$ cat src/rtl/level_countdown_timer_if.sv
// Level-controller <-> countdown timer signal bundle.
// The timer takes the slave side; the controller/display side takes master.
interface level_countdown_timer_if;
   logic       start_level;
   logic       enable_timer;
   logic       pause;
   logic       bonus_valid;
   logic [3:0] bonus_tens;
   logic [3:0] bonus_ones;
   logic [3:0] tens;
   logic [3:0] ones;
   logic       one_sec_tick;
   logic       low_time;

   modport master (
      output start_level, enable_timer, pause, bonus_valid, bonus_tens, bonus_ones,
      input  tens, ones, one_sec_tick, low_time
   );

   modport slave (
      input  start_level, enable_timer, pause, bonus_valid, bonus_tens, bonus_ones,
      output tens, ones, one_sec_tick, low_time
   );
endinterface

$ cat src/rtl/level_countdown_timer.sv
// Per-level BCD seconds countdown with a run-gated prescaler and
// saturating BCD time bonuses applied on top of the same-cycle decrement.
module level_countdown_timer #(
   parameter int unsigned CLK_HZ     = 31_500_000,
   parameter int unsigned START_TENS = 6,
   parameter int unsigned START_ONES = 0,
   parameter int unsigned LOW_TENS   = 1
) (
   input  logic                   clk,
   input  logic                   resetN,
   level_countdown_timer_if.slave bus
);

   localparam int unsigned    PW = (CLK_HZ > 1) ? $clog2(CLK_HZ) : 1;
   localparam logic [PW-1:0]  TC = PW'(CLK_HZ - 1);

   logic [3:0]    tens_q, ones_q;
   logic [PW-1:0] presc_q;
   logic          tick_q;

   logic          value_nz, run, tick;
   logic [3:0]    dec_tens, dec_ones;
   logic          dec_nz, carry, bonus_ok;
   logic [4:0]    ones_sum, ones_adj, tens_sum;
   logic [3:0]    nxt_tens, nxt_ones;

   assign value_nz = (tens_q != 4'd0) || (ones_q != 4'd0);
   assign run      = bus.enable_timer && !bus.pause && value_nz;
   assign tick     = run && (presc_q == TC);

   always_comb begin
      dec_tens = tens_q;
      dec_ones = ones_q;
      if (tick) begin
         if (ones_q != 4'd0) begin
            dec_ones = ones_q - 4'd1;
         end else begin
            dec_ones = 4'd9;
            dec_tens = tens_q - 4'd1;
         end
      end
      dec_nz = (dec_tens != 4'd0) || (dec_ones != 4'd0);

      // Bonus is added to the already-decremented value; tens overflow saturates at 99.
      ones_sum = {1'b0, dec_ones} + {1'b0, bus.bonus_ones};
      carry    = ones_sum > 5'd9;
      ones_adj = ones_sum - 5'd10;
      tens_sum = {1'b0, dec_tens} + {1'b0, bus.bonus_tens} + {4'd0, carry};
      bonus_ok = bus.bonus_valid && (bus.bonus_tens <= 4'd9) &&
                 (bus.bonus_ones <= 4'd9) && dec_nz;

      nxt_tens = dec_tens;
      nxt_ones = dec_ones;
      if (bonus_ok) begin
         if (tens_sum > 5'd9) begin
            nxt_tens = 4'd9;
            nxt_ones = 4'd9;
         end else begin
            nxt_tens = tens_sum[3:0];
            nxt_ones = carry ? ones_adj[3:0] : ones_sum[3:0];
         end
      end
   end

   always_ff @(posedge clk or negedge resetN) begin
      if (!resetN) begin
         tens_q  <= '0;
         ones_q  <= '0;
         presc_q <= '0;
         tick_q  <= 1'b0;
      end else if (bus.start_level) begin
         tens_q  <= 4'(START_TENS);
         ones_q  <= 4'(START_ONES);
         presc_q <= '0;
         tick_q  <= 1'b0;
      end else begin
         tens_q <= nxt_tens;
         ones_q <= nxt_ones;
         tick_q <= tick;
         if (run) begin
            presc_q <= tick ? '0 : presc_q + PW'(1);
         end
      end
   end

   assign bus.tens         = tens_q;
   assign bus.ones         = ones_q;
   assign bus.one_sec_tick = tick_q;
   assign bus.low_time     = ({1'b0, tens_q} < 5'(LOW_TENS)) && value_nz;

endmodule

$ cat src/flat_wrapper.sv
// flat-port wrapper written by rule: the top's interface ports become plain ports
module level_countdown_timer_flat 
#(
   parameter int unsigned CLK_HZ     = 31_500_000,
   parameter int unsigned START_TENS = 6,
   parameter int unsigned START_ONES = 0,
   parameter int unsigned LOW_TENS   = 1
)
  (clk, resetN, bus_start_level, bus_enable_timer, bus_pause, bus_bonus_valid, bus_bonus_tens, bus_bonus_ones, bus_tens, bus_ones, bus_one_sec_tick, bus_low_time);
  level_countdown_timer_if bus_i ();
  input  logic clk;
  input  logic resetN;
  input wire logic [$bits(bus_i.start_level)-1:0] bus_start_level;
  input wire logic [$bits(bus_i.enable_timer)-1:0] bus_enable_timer;
  input wire logic [$bits(bus_i.pause)-1:0] bus_pause;
  input wire logic [$bits(bus_i.bonus_valid)-1:0] bus_bonus_valid;
  input wire logic [$bits(bus_i.bonus_tens)-1:0] bus_bonus_tens;
  input wire logic [$bits(bus_i.bonus_ones)-1:0] bus_bonus_ones;
  output wire logic [$bits(bus_i.tens)-1:0] bus_tens;
  output wire logic [$bits(bus_i.ones)-1:0] bus_ones;
  output wire logic [$bits(bus_i.one_sec_tick)-1:0] bus_one_sec_tick;
  output wire logic [$bits(bus_i.low_time)-1:0] bus_low_time;
  assign bus_i.start_level = bus_start_level;
  assign bus_i.enable_timer = bus_enable_timer;
  assign bus_i.pause = bus_pause;
  assign bus_i.bonus_valid = bus_bonus_valid;
  assign bus_i.bonus_tens = bus_bonus_tens;
  assign bus_i.bonus_ones = bus_bonus_ones;
  assign bus_tens = bus_i.tens;
  assign bus_ones = bus_i.ones;
  assign bus_one_sec_tick = bus_i.one_sec_tick;
  assign bus_low_time = bus_i.low_time;
  level_countdown_timer #(.CLK_HZ(CLK_HZ), .START_TENS(START_TENS), .START_ONES(START_ONES), .LOW_TENS(LOW_TENS)) u_core (.clk(clk), .resetN(resetN), .bus(bus_i));
endmodule
$ cat config.mk
export PLATFORM = ihp-sg13g2
export DESIGN_NAME = level_countdown_timer_flat
export DESIGN_NICKNAME = d
export VERILOG_FILES = /design/src/rtl/level_countdown_timer_if.sv /design/src/rtl/level_countdown_timer.sv /design/src/flat_wrapper.sv
export SDC_FILE = /design/constraint.sdc
export NUM_CORES = 1
export LEC_CHECK = 0
export BUFFER_PORTS_ARGS = -buffer_cell sg13g2_buf_1
export CAP_MARGIN = 20
export CORE_AREA = 35 35 130 133
export DETAILED_ROUTE_END_ITERATION = 10
export DIE_AREA = 0 0 165 168
export GPL_TIMING_DRIVEN = 0
export PLACE_DENSITY = 0.74
export REMOVE_ABC_BUFFERS = 1
export SLEW_MARGIN = 15
export SYNTH_ARGS = -nofsm -noshare
export SYNTH_HDL_FRONTEND = slang
export SYNTH_SLANG_ARGS = --single-unit
export TNS_END_PERCENT = 100
$ cat constraint.sdc
create_clock -name clk -period 3.1 [get_ports clk]
set_input_delay 0.31 -clock clk [delete_from_list [all_inputs] [get_ports clk]]
set_output_delay 0.31 -clock clk [all_outputs]
set_load 0.005 [all_outputs]
**Word-level counts from Yosys, hierarchy flattened**

Index checks and enable logic that the tools add are counted.

- Bits in read-only memories: 0
- Bits of input ports: 14
- Register bits after elaboration: 34
- Output and inout bits: 10
- Bits in writable memories: 0
- Latch bits: 0
- Memories: 0
- Logic and storage cells: 47

- Reductions and logical operators: 15
- Add/subtract/negate cells: 7
- Bitwise gates (word level): 0
- Divide/modulo/power cells: 0
- Mux-type cells: 15
- Multipliers: 0
- Equality and inequality tests: 1
- Magnitude comparators: 5
- Shift operators: 0

Operators by type and width:

| operator | count |
|---|---|
| 25-bit 2-to-1 mux | 3 |
| 4-bit 2-to-1 mux | 11 |
| 25-bit by 1-bit adder with 25-bit output (second input constant) | 1 |
| 25-bit equality test (second input constant) | 1 |
| 4-bit nonzero test | 4 |
| 4-bit by 4-bit adder with 5-bit output | 2 |
| 5-bit by 4-bit greater-than comparator with 1-bit output (second input constant) | 2 |
| 4-bit less-or-equal comparator (second input constant) | 2 |
| 4-bit by 1-bit subtractor with 4-bit output (second input constant) | 2 |
| 1-bit logical AND | 7 |
| 5-bit by 1-bit adder with 5-bit output | 1 |
| 4-bit by 1-bit less-than comparator with 1-bit output (second input constant) | 1 |
| 4-bit subtractor (second input constant) | 1 |
| 1-bit logical OR | 2 |
| 2-bit nonzero test | 1 |
| 1-bit zero test | 1 |
| 1-bit 2-to-1 mux | 1 |

**Depth between registers and ports, before layout**

Gate-level depths: netlist (run 1).

- Word-level depth: 12
- Mapped depth: 16
- Depth with buffers taken out: 13

**Worst setup path before layout (run 1)**

OpenSTA, ideal clock, no wires.

- Kind: register -> register
- Start point: register u_core.presc_q[7]
- End point: register u_core.ones_q[0], in the netlist u_core.bus.ones[0]
- Clock period less this slack: 2.451 ns
- Path buffers: 2
- Arrival time: 2.312 ns
- Data required time: 2.961 ns
- Path slack: 0.649 ns
- Stages on the path, launching flop included: 16
- Library setup time: 0.139 ns
- Cell sequence: dfrbpq_1 and3_1 and4_1 and4_1 buf_8 and2_2 xor2_1 nor3_1 nor4_2 nand4_1 a21oi_2 a21oi_2 or3_1 buf_4 a21o_1 a221oi_1

- Cells in the longest elaborated chain, start to end: 10
- Elaborated cells on any way between the ends: 18
- Classes of those cells: add/sub (4); order compare (2); eq/ne (1); mux (6); reduce/logical (5)

Ends and longest elaborated chain:

| item | RTL line | RTL |
|---|---|---|
| start, declared | level_countdown_timer.sv:18 | `logic [PW-1:0] presc_q;` |
| start signal, assigned | level_countdown_timer.sv:81 | `presc_q <= tick ? '0 : presc_q + PW'(1);` |
| 25-bit equality test (*) | level_countdown_timer.sv:29 | `assign tick = run && (presc_q == TC);` |
| 1-bit logical AND (*) | level_countdown_timer.sv:29 |  |
| 4-bit 2-to-1 mux | level_countdown_timer.sv:34 | `if (tick) begin` |
| 4-bit by 4-bit adder with 5-bit output | level_countdown_timer.sv:45 | `ones_sum = {1'b0, dec_ones} + {1'b0, bus.bonus_ones};` |
| 5-bit by 4-bit greater-than comparator with 1-bit output | level_countdown_timer.sv:46 | `carry = ones_sum > 5'd9;` |
| 5-bit by 1-bit adder with 5-bit output | level_countdown_timer.sv:48 | `tens_sum = {1'b0, dec_tens} + {1'b0, bus.bonus_tens} + {4'd0, carry};` |
| 5-bit by 4-bit greater-than comparator with 1-bit output | level_countdown_timer.sv:55 | `if (tens_sum > 5'd9) begin` |
| 4-bit 2-to-1 mux | level_countdown_timer.sv:55 |  |
| 4-bit 2-to-1 mux (*) | level_countdown_timer.sv:54 | `if (bonus_ok) begin` |
| 4-bit 2-to-1 mux (*) | level_countdown_timer.sv:71 | `end else if (bus.start_level) begin` |
| end signal, assigned | level_countdown_timer.sv:73 | `ones_q <= 4'(START_ONES);` |
| end signal, assigned | level_countdown_timer.sv:78 | `ones_q <= nxt_ones;` |
| end, declared | level_countdown_timer.sv:17 | `logic [3:0] tens_q, ones_q;` |

Mark *: on every way between the ends. The rest lies on a longest branch, timed or not.
A chain may end at the register's enable or synchronous reset.

**Final worst setup path (run 1)**

- Start point: register u_core.ones_q[0], in the netlist u_core.bus.ones[0]
- End point: register u_core.tens_q[0], in the netlist u_core.bus.tens[0]

- Cells in the longest elaborated chain, start to end: 12
- Elaborated cells on any way between the ends: 21
- Classes of those cells: add/sub (4); order compare (2); mux (7); reduce/logical (8)

Ends and longest elaborated chain:

| item | RTL line | RTL |
|---|---|---|
| branches (longest 10 deep; another with 4-bit by 4-bit adder with 5-bit output) | - |  |
| 4-bit 2-to-1 mux (*) | level_countdown_timer.sv:54 |  |
| 4-bit 2-to-1 mux (*) | level_countdown_timer.sv:71 |  |
| end signal, assigned | level_countdown_timer.sv:72 | `tens_q <= 4'(START_TENS);` |
| end signal, assigned | level_countdown_timer.sv:77 | `tens_q <= nxt_tens;` |
| end, declared | level_countdown_timer.sv:17 |  |

Mark *: on every way between the ends.

==> flow_summary.toml, run 1 <==
[outcome]
status = "complete, no violations"

[die]
die-area_sq_um = 27700
io_pins = 24
fp.dieW_um = 165
start_util_pct = 53.9
core_area_sq_um = 8940
num_rows = 25
die_y_um = 168
nWellTaps = 0

[cts]
cts_root_buffer = "buf_4"
clk_pin_slew_ns = 0.04
clock_latency_ns = 0.23
ctsHtreeMaxLevel = 3
hold_buffers = 0
cts_buffer_depth = 2
clock-sinks = 34
cts_tree = "built"
numCtsBuffers = 9

[place]
pre_cts_ws_ns = -0.0444
place.gp.congestion = 0.486
portBuffers = 23
placed_area_sq_um = 5030
dp.cells = 389
post-dp-hpwl_um = 7500

[route]
drc_errors = 0
wl_per_cell_um = 23.7
routed_wl_um = 9820
antenna_left = 0
wl_metal3_um = 3840
vias = 2724
drt_first_pass_iters = 5
wl_metal4_um = 439
wl_metal2_um = 5540
vias_per_cell = 6.56
dr.first_iter.drc_count = 173

[timing]
drv_fanout = 0
max-slew-margin-rel_pct = 85.6
period_share_pct = 94.6
skew_ns = 0.00565
setup_tns_ns = 0
hold_slack_ns = 0.323
timing.fmax_mhz = 341
slew_violations = 0
setup_viol = 0
worst_slack_ns = 0.169
worst_pin_slew_ns = 0.361
hold_viol = 0
finalCriticalPeriod_ns = 2.93

[global_routing]
antenna_found_initial = 0
overflow = 0
grtUsageTotal_pct = 4.73
grt_max_degree = 9
grt_pass1_wl_um = 15400
grt_pass1_vias = 2564

[cells_and_area]
final_nets = 425
layout_common_cells = "58 x buf_1, 50 x nor2_1, 34 x dfrbpq_1, 27 x o21ai_1"
final_util_pct = 59.6
fin_cells = 415
fill_cells = 498
final_common_cell = "buf_1"
antenna_cells = 0
multi_input_area_sq_um = 2930
layout-drive-gt1-share_pct = 6.27
fin_area_sq_um = 5330
seqCellArea_sq_um = 1670
area_growth_pct = 10.6

[logic_synthesis]
ys_seq_area_share_pct = 34.6
synth_ff_type = "dfrbpq_1"
synth.avg_cell_area_sq_um = 13.6
ys_warn_count = 1
synth_top_cell_by_area = "dfrbpq_1"
synth_top_area_share_pct = 34.6
synth_area_sq_um = 4810
syn_inst = 354
yosys.cell_types.count = 32
ys_seq_elements = 34
synth_area_leaders = "dfrbpq_1 35%, nor2_1 7.5%, o21ai_1 5.1%"

[critical_path]
cp.arrival_ns = 3.01
cp-start-kind = "register"
critPathRequiredTime_ns = 3.18
crit_fanout = 8
rrSetupSlack_ns = 0.17
startpoint = "u_core.bus.ones[0]$_DFF_PN0_"
cp-endpoint = "u_core.bus.tens[0]$_DFF_PN0_"
rr_startpoint = "u_core.bus.ones[0]$_DFF_PN0_"
reg2regPathDepth = 18
critPathKind = "reg -> reg"
r2r_end = "u_core.bus.tens[0]$_DFF_PN0_"
worstSetupEndpointType = "register"

[power]
power_density_nw_per_um2 = 184
ir_worst_vdd_uv = 1530
total_power_uw = 980
p_leak_nw = 245

[job]
timing.max_cap.violations = 0

[worst_hold_path]
hp-class = "reg -> reg"
[worst min-delay path by stage]
stage                                         from                        endpoint  cells past startpoint
finish              u_core.presc_q[22]$_DFFE_PN0P_  u_core.presc_q[22]$_DFFE_PN0P_                      2
global placement    u_core.presc_q[24]$_DFFE_PN0P_  u_core.presc_q[24]$_DFFE_PN0P_                      2
CTS                 u_core.presc_q[15]$_DFFE_PN0P_  u_core.presc_q[15]$_DFFE_PN0P_                      2
detailed placement  u_core.presc_q[22]$_DFFE_PN0P_  u_core.presc_q[22]$_DFFE_PN0P_                      2
global route         u_core.presc_q[5]$_DFFE_PN0P_   u_core.presc_q[5]$_DFFE_PN0P_                      2
floorplan           u_core.presc_q[22]$_DFFE_PN0P_  u_core.presc_q[22]$_DFFE_PN0P_                      2
[area by class of cell]
type	instances	share of cell area [%]
clock buffers	9	2.45
clock inverters	6	0.613
inverters	13	1.33
multi-input cells	288	55.0
flip-flops and latches	34	31.3
repair buffers	65	9.30
[synth_stat cells (6+ instances only)]
library cell  number
and2_1            10
dfrbpq_1          34
inv_1             13
a221oi_1           8
buf_1             12
nand4_1           12
nor4_1            10
o21ai_1           27
and3_1             8
a22oi_1           13
xnor2_1           15
a21oi_1           25
nor2_1            50
nor3_1            14
xor2_1            16
nand2b_1           6
nand2_1           25
nand3_1           15
[critical path, cell delays in order (launching register included)]
cell	delay, ns
dfrbpq_1	0.18
buf_1	0.14
nor4_2	0.26
a21oi_1	0.12
buf_1	0.12
buf_1	0.17
a21o_1	0.16
a221oi_1	0.24
buf_1	0.13
buf_1	0.07
nor4_1	0.05
nor4_2	0.19
nand4_1	0.14
buf_4	0.12
a21oi_2	0.10
a21oi_2	0.08
or3_2	0.25
and2_1	0.12
a221oi_1	0.15
[cell families after synthesis]
kind of cell | synth area share (%)
AND/OR/NAND/NOR | 34.2
XOR/XNOR | 9.35
buffers and inverters | 5.01
flip-flops | 34.6
AO/OA/AOI/OAI | 16.8
[metal layers]
metal | GRT usage, % | share of wire (%)
Metal4 | 0.0475 | 4.5
Metal3 | 6.78 | 39
Metal5 | 0 | 0
Metal2 | 12.6 | 56
[registers in the layout, indices dropped and copies added, names as in the netlist]
name	cells
u_core.presc_q	25
u_core.bus.ones	4
u_core.bus.tens	4
u_core.bus.one_sec_tick	1
[report_power, final]
part	total, mW	internal, mW	switching [mW]
sequential	0.608	0.600	0.00711
clock	0.221	0.112	0.108
combinational	0.152	0.0572	0.0947
[repair_timing]
item	4_1_cts	5_1_grt
setup endpoints to repair	5	7
gates resized for setup	1	9
pin swaps	1	5
setup buffers	1	10
Power figures use the tool's default switching activity.
==> run 2, diff against run 1 <==
- CELL_PAD_IN_SITES_DETAIL_PLACEMENT: unset -> 0
- CELL_PAD_IN_SITES_GLOBAL_PLACEMENT: unset -> 1
- CORE_AREA: 35 35 130 133 -> 35 35 138 141
- DIE_AREA: 0 0 165 168 -> 0 0 173 176
- PLACE_DENSITY: 0.74 -> unset
- PLACE_DENSITY_LB_ADDON: unset -> 0.1
==> run 2 against run 1 <==
Largest power group unchanged. Die area up 9.8%. Combinational power about the same. Cell area down 0.31%. Critical endpoint is now u_core.bus.ones[0]$_DFF_PN0_. Setup slack better by 0.057 ns. Sequential share of layout area up 0.096 points. Via count down 1.7%. Largest cell class unchanged. Sequential power about the same. Flip-flop and latch count unchanged. First-iteration DRC count down 31%. Core utilization down 9.0 points. Critical path type unchanged. Total power down 0.80%.
==> flow_summary.toml, run 2 (synthesis results as in run 1) <==
[outcome]
status = "complete, no violations"

[cts]
cts_root_buffer = "buf_4"
cts_tree = "built"
clk_pin_slew_ns = 0.04
numCtsBuffers = 9
clock-sinks = 34
clock_latency_ns = 0.22
ctsHtreeMaxLevel = 3
cts_buffer_depth = 2

[cells_and_area]
layout-drive-gt1-share_pct = 7.54
final_util_pct = 50.6
fill_cells = 666
regMostFlops = "u_core.presc_q"
largest_reg_flops = 25
layout_common_cells = "50 x nor2_1, 50 x buf_1, 34 x dfrbpq_1, 27 x o21ai_1"
antenna_cells = 0
fin_area_sq_um = 5310
final_nets = 421
area_growth_pct = 10.3

[timing]
hold_slack_ns = 0.318
max-slew-margin-rel_pct = 84.0
hold_viol = 0
period_share_pct = 92.7
slew_violations = 0
drv_fanout = 0
setup_viol = 0
finalCriticalPeriod_ns = 2.87
timing.fmax_mhz = 348
skew_ns = 0.00629
worst_pin_slew_ns = 0.401

[global_routing]
antenna_found_initial = 0
overflow = 0
grtUsageTotal_pct = 4.45
grt_pass1_vias = 2582
grt_pass1_wl_um = 16000
grt_max_degree = 9

[critical_path]
path_cells = "and3_2 > and4_1 > and4_1 > buf_4 > a21oi_1 > a221oi_1 > xnor2_1 > buf_2 > a221oi_1 > nand4_1 > a22oi_1 > a21oi_1 > or3_2 > a21o_1 > a221oi_1"
rr_startpoint = "u_core.presc_q[7]$_DFFE_PN0P_"
startpoint = "u_core.presc_q[7]$_DFFE_PN0P_"
max_stage_delay_ns = 0.26
r2r_end = "u_core.bus.ones[0]$_DFF_PN0_"
cp-start-kind = "register"
worstSetupEndpointType = "register"
critPathKind = "reg -> reg"
cp-endpoint = "u_core.bus.ones[0]$_DFF_PN0_"
cp_slowest_cell = "or3_2"
crit_top_cell = "a221oi_1"
rrSetupSlack_ns = 0.23
crit_fanout = 8
reg2regPathDepth = 15
cp.arrival_ns = 2.96
critPathRequiredTime_ns = 3.19

[route]
wl_metal4_um = 325
dr.first_iter.drc_count = 120
vias_per_cell = 6.52
routed_wl_um = 9960
antenna_left = 0
drt_first_pass_iters = 4
routed.top_layer = "Metal4"
wl_metal3_um = 3780
vias = 2679
wl_metal2_um = 5850
drc_errors = 0
wl_per_cell_um = 24.2

[die]
num_rows = 27
nWellTaps = 0
fp.dieW_um = 173
io_pins = 24
start_util_pct = 45.9
core_area_sq_um = 10500
die-area_sq_um = 30400
die_y_um = 176

[worst_hold_path]
hp-class = "reg -> reg"

[job]
timing.max_cap.violations = 0

[place]
post-dp-hpwl_um = 7910
place.gp.congestion = 0.468
placed_area_sq_um = 5030
portBuffers = 23

[power]
power_density_nw_per_um2 = 183
p_leak_nw = 334
ir_worst_vdd_uv = 1380
run 2: changes by cell type in the layout (fill, tap and decap cells not counted), sizes merged:
cell and delta:
buf -4
run 2: through the flow:
step / setup WS [ns] / TNS [ns] / instances / power (mW)
floorplan: 0.285 / 0 / 335 / 0.701
global placement: -0.514 / -3.39 / 358 / 0.746
detailed placement: -0.0293 / -0.0436 / 388 / 0.756
CTS: 0.00200 / 0 / 404 / 0.972
global route: -0.0127 / -0.0137 / 411 / 1.01
finish: 0.226 / 0 / 411 / 0.972
run 2: worst min path at each step:
stage	startpoint	end	slack, ns	cells past startpoint
after floorplan	u_core.presc_q[22]$_DFFE_PN0P_	u_core.presc_q[22]$_DFFE_PN0P_	0.28	2
after global placement	u_core.presc_q[24]$_DFFE_PN0P_	u_core.presc_q[24]$_DFFE_PN0P_	0.30	2
after detailed placement	u_core.presc_q[21]$_DFFE_PN0P_	u_core.presc_q[21]$_DFFE_PN0P_	0.31	2
after CTS	u_core.presc_q[21]$_DFFE_PN0P_	u_core.presc_q[21]$_DFFE_PN0P_	0.32	2
after global routing	resetN	u_core.presc_q[24]$_DFFE_PN0P_	0.32	1
final	u_core.presc_q[21]$_DFFE_PN0P_	u_core.presc_q[21]$_DFFE_PN0P_	0.32	2
run 2: per-layer routing:
metal	GRT usage, %	vias to the layer above
Metal3	5.93	66
Metal5	0	-
Metal2	12.6	1217
Metal4	0	0
Metal1	-	1396
run 2: area by class of cell:
type	count	area (sq um)	area share (%)
Inverter	13	70.8	1.33
Clock buffer	9	131	2.46
Clock inverter	6	32.7	0.615
Multi-Input combinational cell	288	2930	55.2
Sequential cell	34	1670	31.4
Timing Repair Buffer	61	479	9.02
run 2: power by group:
group / switching, mW / internal (mW)
clock: 0.104 / 0.112
combinational: 0.0935 / 0.0553
sequential: 0.00696 / 0.601
run 2: timing repair:
action	CTS	global route
cloned	0	0
endpoints found under the setup margin	2	7
hold buffers	0	0
setup buffers	1	8
resized for setup	0	13
pin swaps	2	6
run 2: critical path: cells and delay by family (launching register included):
| family | cells | cell delay (ns) |
|---|---|---|
| and+or+nand+nor | 5 | 1.05 |
| AOI/OAI and AO/OA | 7 | 0.98 |
| buffers and inverters | 2 | 0.30 |
| DFF | 1 | 0.24 |
| xor gates and xnor gates | 1 | 0.17 |
==> run 3, diff against run 2 <==
- MAX_ROUTING_LAYER: unset -> Metal4
==> run 3 against run 2 <==
Routed wire length rose by 0.62%. Fmax fell by 0.15%. Combinational power barely moved. Sequential share of layout area did not move. Cell count did not move. Clock skew barely moved. Core utilization did not move. Total power barely moved. Setup slack got worse by 0.0045 ns. Cell area did not move. Critical path depth did not move. Highest routed layer unchanged.
==> flow_summary.toml, run 3 (synthesis results as in run 1) <==
[cells_and_area]
layout_common_cells = "50 x nor2_1, 50 x buf_1, 34 x dfrbpq_1, 27 x o21ai_1"
fin_area_sq_um = 5310
fill_cells = 665
fin_cells = 411
final_nets = 421
largest_reg_flops = 25
regMostFlops = "u_core.presc_q"
layout-drive-gt1-share_pct = 7.54
antenna_cells = 0
area_growth_pct = 10.3

[timing]
drv_fanout = 0
max-slew-margin-rel_pct = 85.8
timing.fmax_mhz = 347
hold_slack_ns = 0.319
slew_violations = 0
setup_viol = 0
finalCriticalPeriod_ns = 2.88
skew_ns = 0.00675
period_share_pct = 92.9
hold_viol = 0
worst_pin_slew_ns = 0.356

[worst_hold_path]
hp-class = "reg -> reg"
min-delay-start = "u_core.presc_q[21]$_DFFE_PN0P_"
whs_path_depth = 2
holdPathEnd = "u_core.presc_q[21]$_DFFE_PN0P_"

[critical_path]
rrSetupSlack_ns = 0.22
crit_fanout = 8
critPathRequiredTime_ns = 3.19
crit_top_cell = "a221oi_1"
max_stage_delay_ns = 0.26
cp.arrival_ns = 2.97
critPathKind = "reg -> reg"
worstSetupEndpointType = "register"
reg2regPathDepth = 15
path_cells = "and3_2 > and4_1 > and4_1 > buf_4 > a21oi_1 > a221oi_1 > xnor2_1 > buf_2 > a221oi_1 > nand4_1 > a22oi_1 > a21oi_1 > or3_2 > a21o_1 > a221oi_1"
r2r_end = "u_core.bus.ones[0]$_DFF_PN0_"
rr_startpoint = "u_core.presc_q[7]$_DFFE_PN0P_"
cp-start-kind = "register"
cp_slowest_cell = "a221oi_1"

[global_routing]
grt_max_degree = 9
grtUsageTotal_pct = 6.17
grt_pass1_wl_um = 16000
grt_pass1_vias = 2599
antenna_found_initial = 0
overflow = 0

[place]
portBuffers = 23
dp.cells = 388
place.gp.congestion = 0.575
placed_area_sq_um = 5030
post-dp-hpwl_um = 7910

[route]
vias = 2654
vias_per_cell = 6.46
wl_metal3_um = 3830
wl_per_cell_um = 24.4
wl_metal2_um = 6070
routed_wl_um = 10000
antenna_left = 0
dr.first_iter.drc_count = 103
drc_errors = 0
wl_metal4_um = 126
drt_first_pass_iters = 4

[die]
die-area_sq_um = 30400
fp.dieW_um = 173
core_area_sq_um = 10500
start_util_pct = 45.9
die_y_um = 176
num_rows = 27
nWellTaps = 0
io_pins = 24

[cts]
cts_tree = "built"
ctsHtreeMaxLevel = 3
clock_latency_ns = 0.22
clk_pin_slew_ns = 0.04
numCtsBuffers = 9
cts_buffer_depth = 2
hold_buffers = 0
clock-sinks = 34
cts_root_buffer = "buf_4"

[job]
timing.max_cap.violations = 0

[outcome]
status = "complete, no violations"

[power]
total_power_uw = 973
ir_worst_vdd_uv = 1380
p_leak_nw = 334
power_density_nw_per_um2 = 183
==> run 3: cell counts in the layout (fill, tap and decap cells not counted) <==
No cell type changed its count.
==> run 3: cell type report <==
class                      instances  area (sq um)  area share, %
clock buffer                       9           131           2.46
clock inverter                     6          32.7          0.615
multi-input combinational        288          2930           55.2
sequential                        34          1670           31.4
timing repair buffer              61           479           9.02
inverter                          13          70.8           1.33
==> run 3: repair_timing <==
| item | 4_1_cts | 5_1_grt |
|---|---|---|
| setup endpoints to repair | 2 | 7 |
| setup buffers | 1 | 8 |
| pin swaps | 2 | 6 |
| gates resized for setup | 0 | 13 |
==> run 3: how the worst max path moves through the flow <==
stage	to	cells after the start	from
floorplan	u_core.bus.ones[0]$_DFF_PN0_	12	u_core.bus.ones[0]$_DFF_PN0_
global route	u_core.bus.ones[0]$_DFF_PN0_	15	u_core.presc_q[7]$_DFFE_PN0P_
CTS	u_core.bus.ones[0]$_DFF_PN0_	16	u_core.presc_q[8]$_DFFE_PN0P_
global placement	u_core.bus.ones[0]$_DFF_PN0_	12	u_core.bus.ones[0]$_DFF_PN0_
detailed placement	u_core.bus.ones[0]$_DFF_PN0_	16	u_core.presc_q[7]$_DFFE_PN0P_
finish	u_core.bus.ones[0]$_DFF_PN0_	15	u_core.presc_q[7]$_DFFE_PN0P_
==> run 3: per-stage QoR <==
step	util, %	setup TNS [ns]	setup WS (ns)
6_report	50.6	0	0.221
2_1_floorplan	-	0	0.285
5_1_grt	50.6	-0.0139	-0.0127
3_3_place_gp	45.9	-3.39	-0.514
4_1_cts	49.7	0	0.00200
3_5_place_dp	48.0	-0.0436	-0.0293
==> run 3: per-layer routing <==
metal	vias to the layer above	track usage (%)	part of all wire, %
Metal4	0	0	1.3
Metal3	30	5.95	38
Metal2	1229	12.6	61
Metal1	1395	-	-
Metal5	-	-	0
==> run 3: worst max-delay path: cells and delay by family (launching register included) <==
kind | cells | cell delay [ns]
compound gates | 7 | 0.99
flops | 1 | 0.24
buf+inv | 2 | 0.30
xor+xnor | 1 | 0.17
simple gates | 5 | 1.05
==> run 3: where the power goes <==
group / internal (mW) / switching, mW / total [mW]
Clock: 0.112 / 0.104 / 0.216
Combinational: 0.0553 / 0.0940 / 0.149
Sequential: 0.601 / 0.00694 / 0.608
Total: 0.768 / 0.205 / 0.973
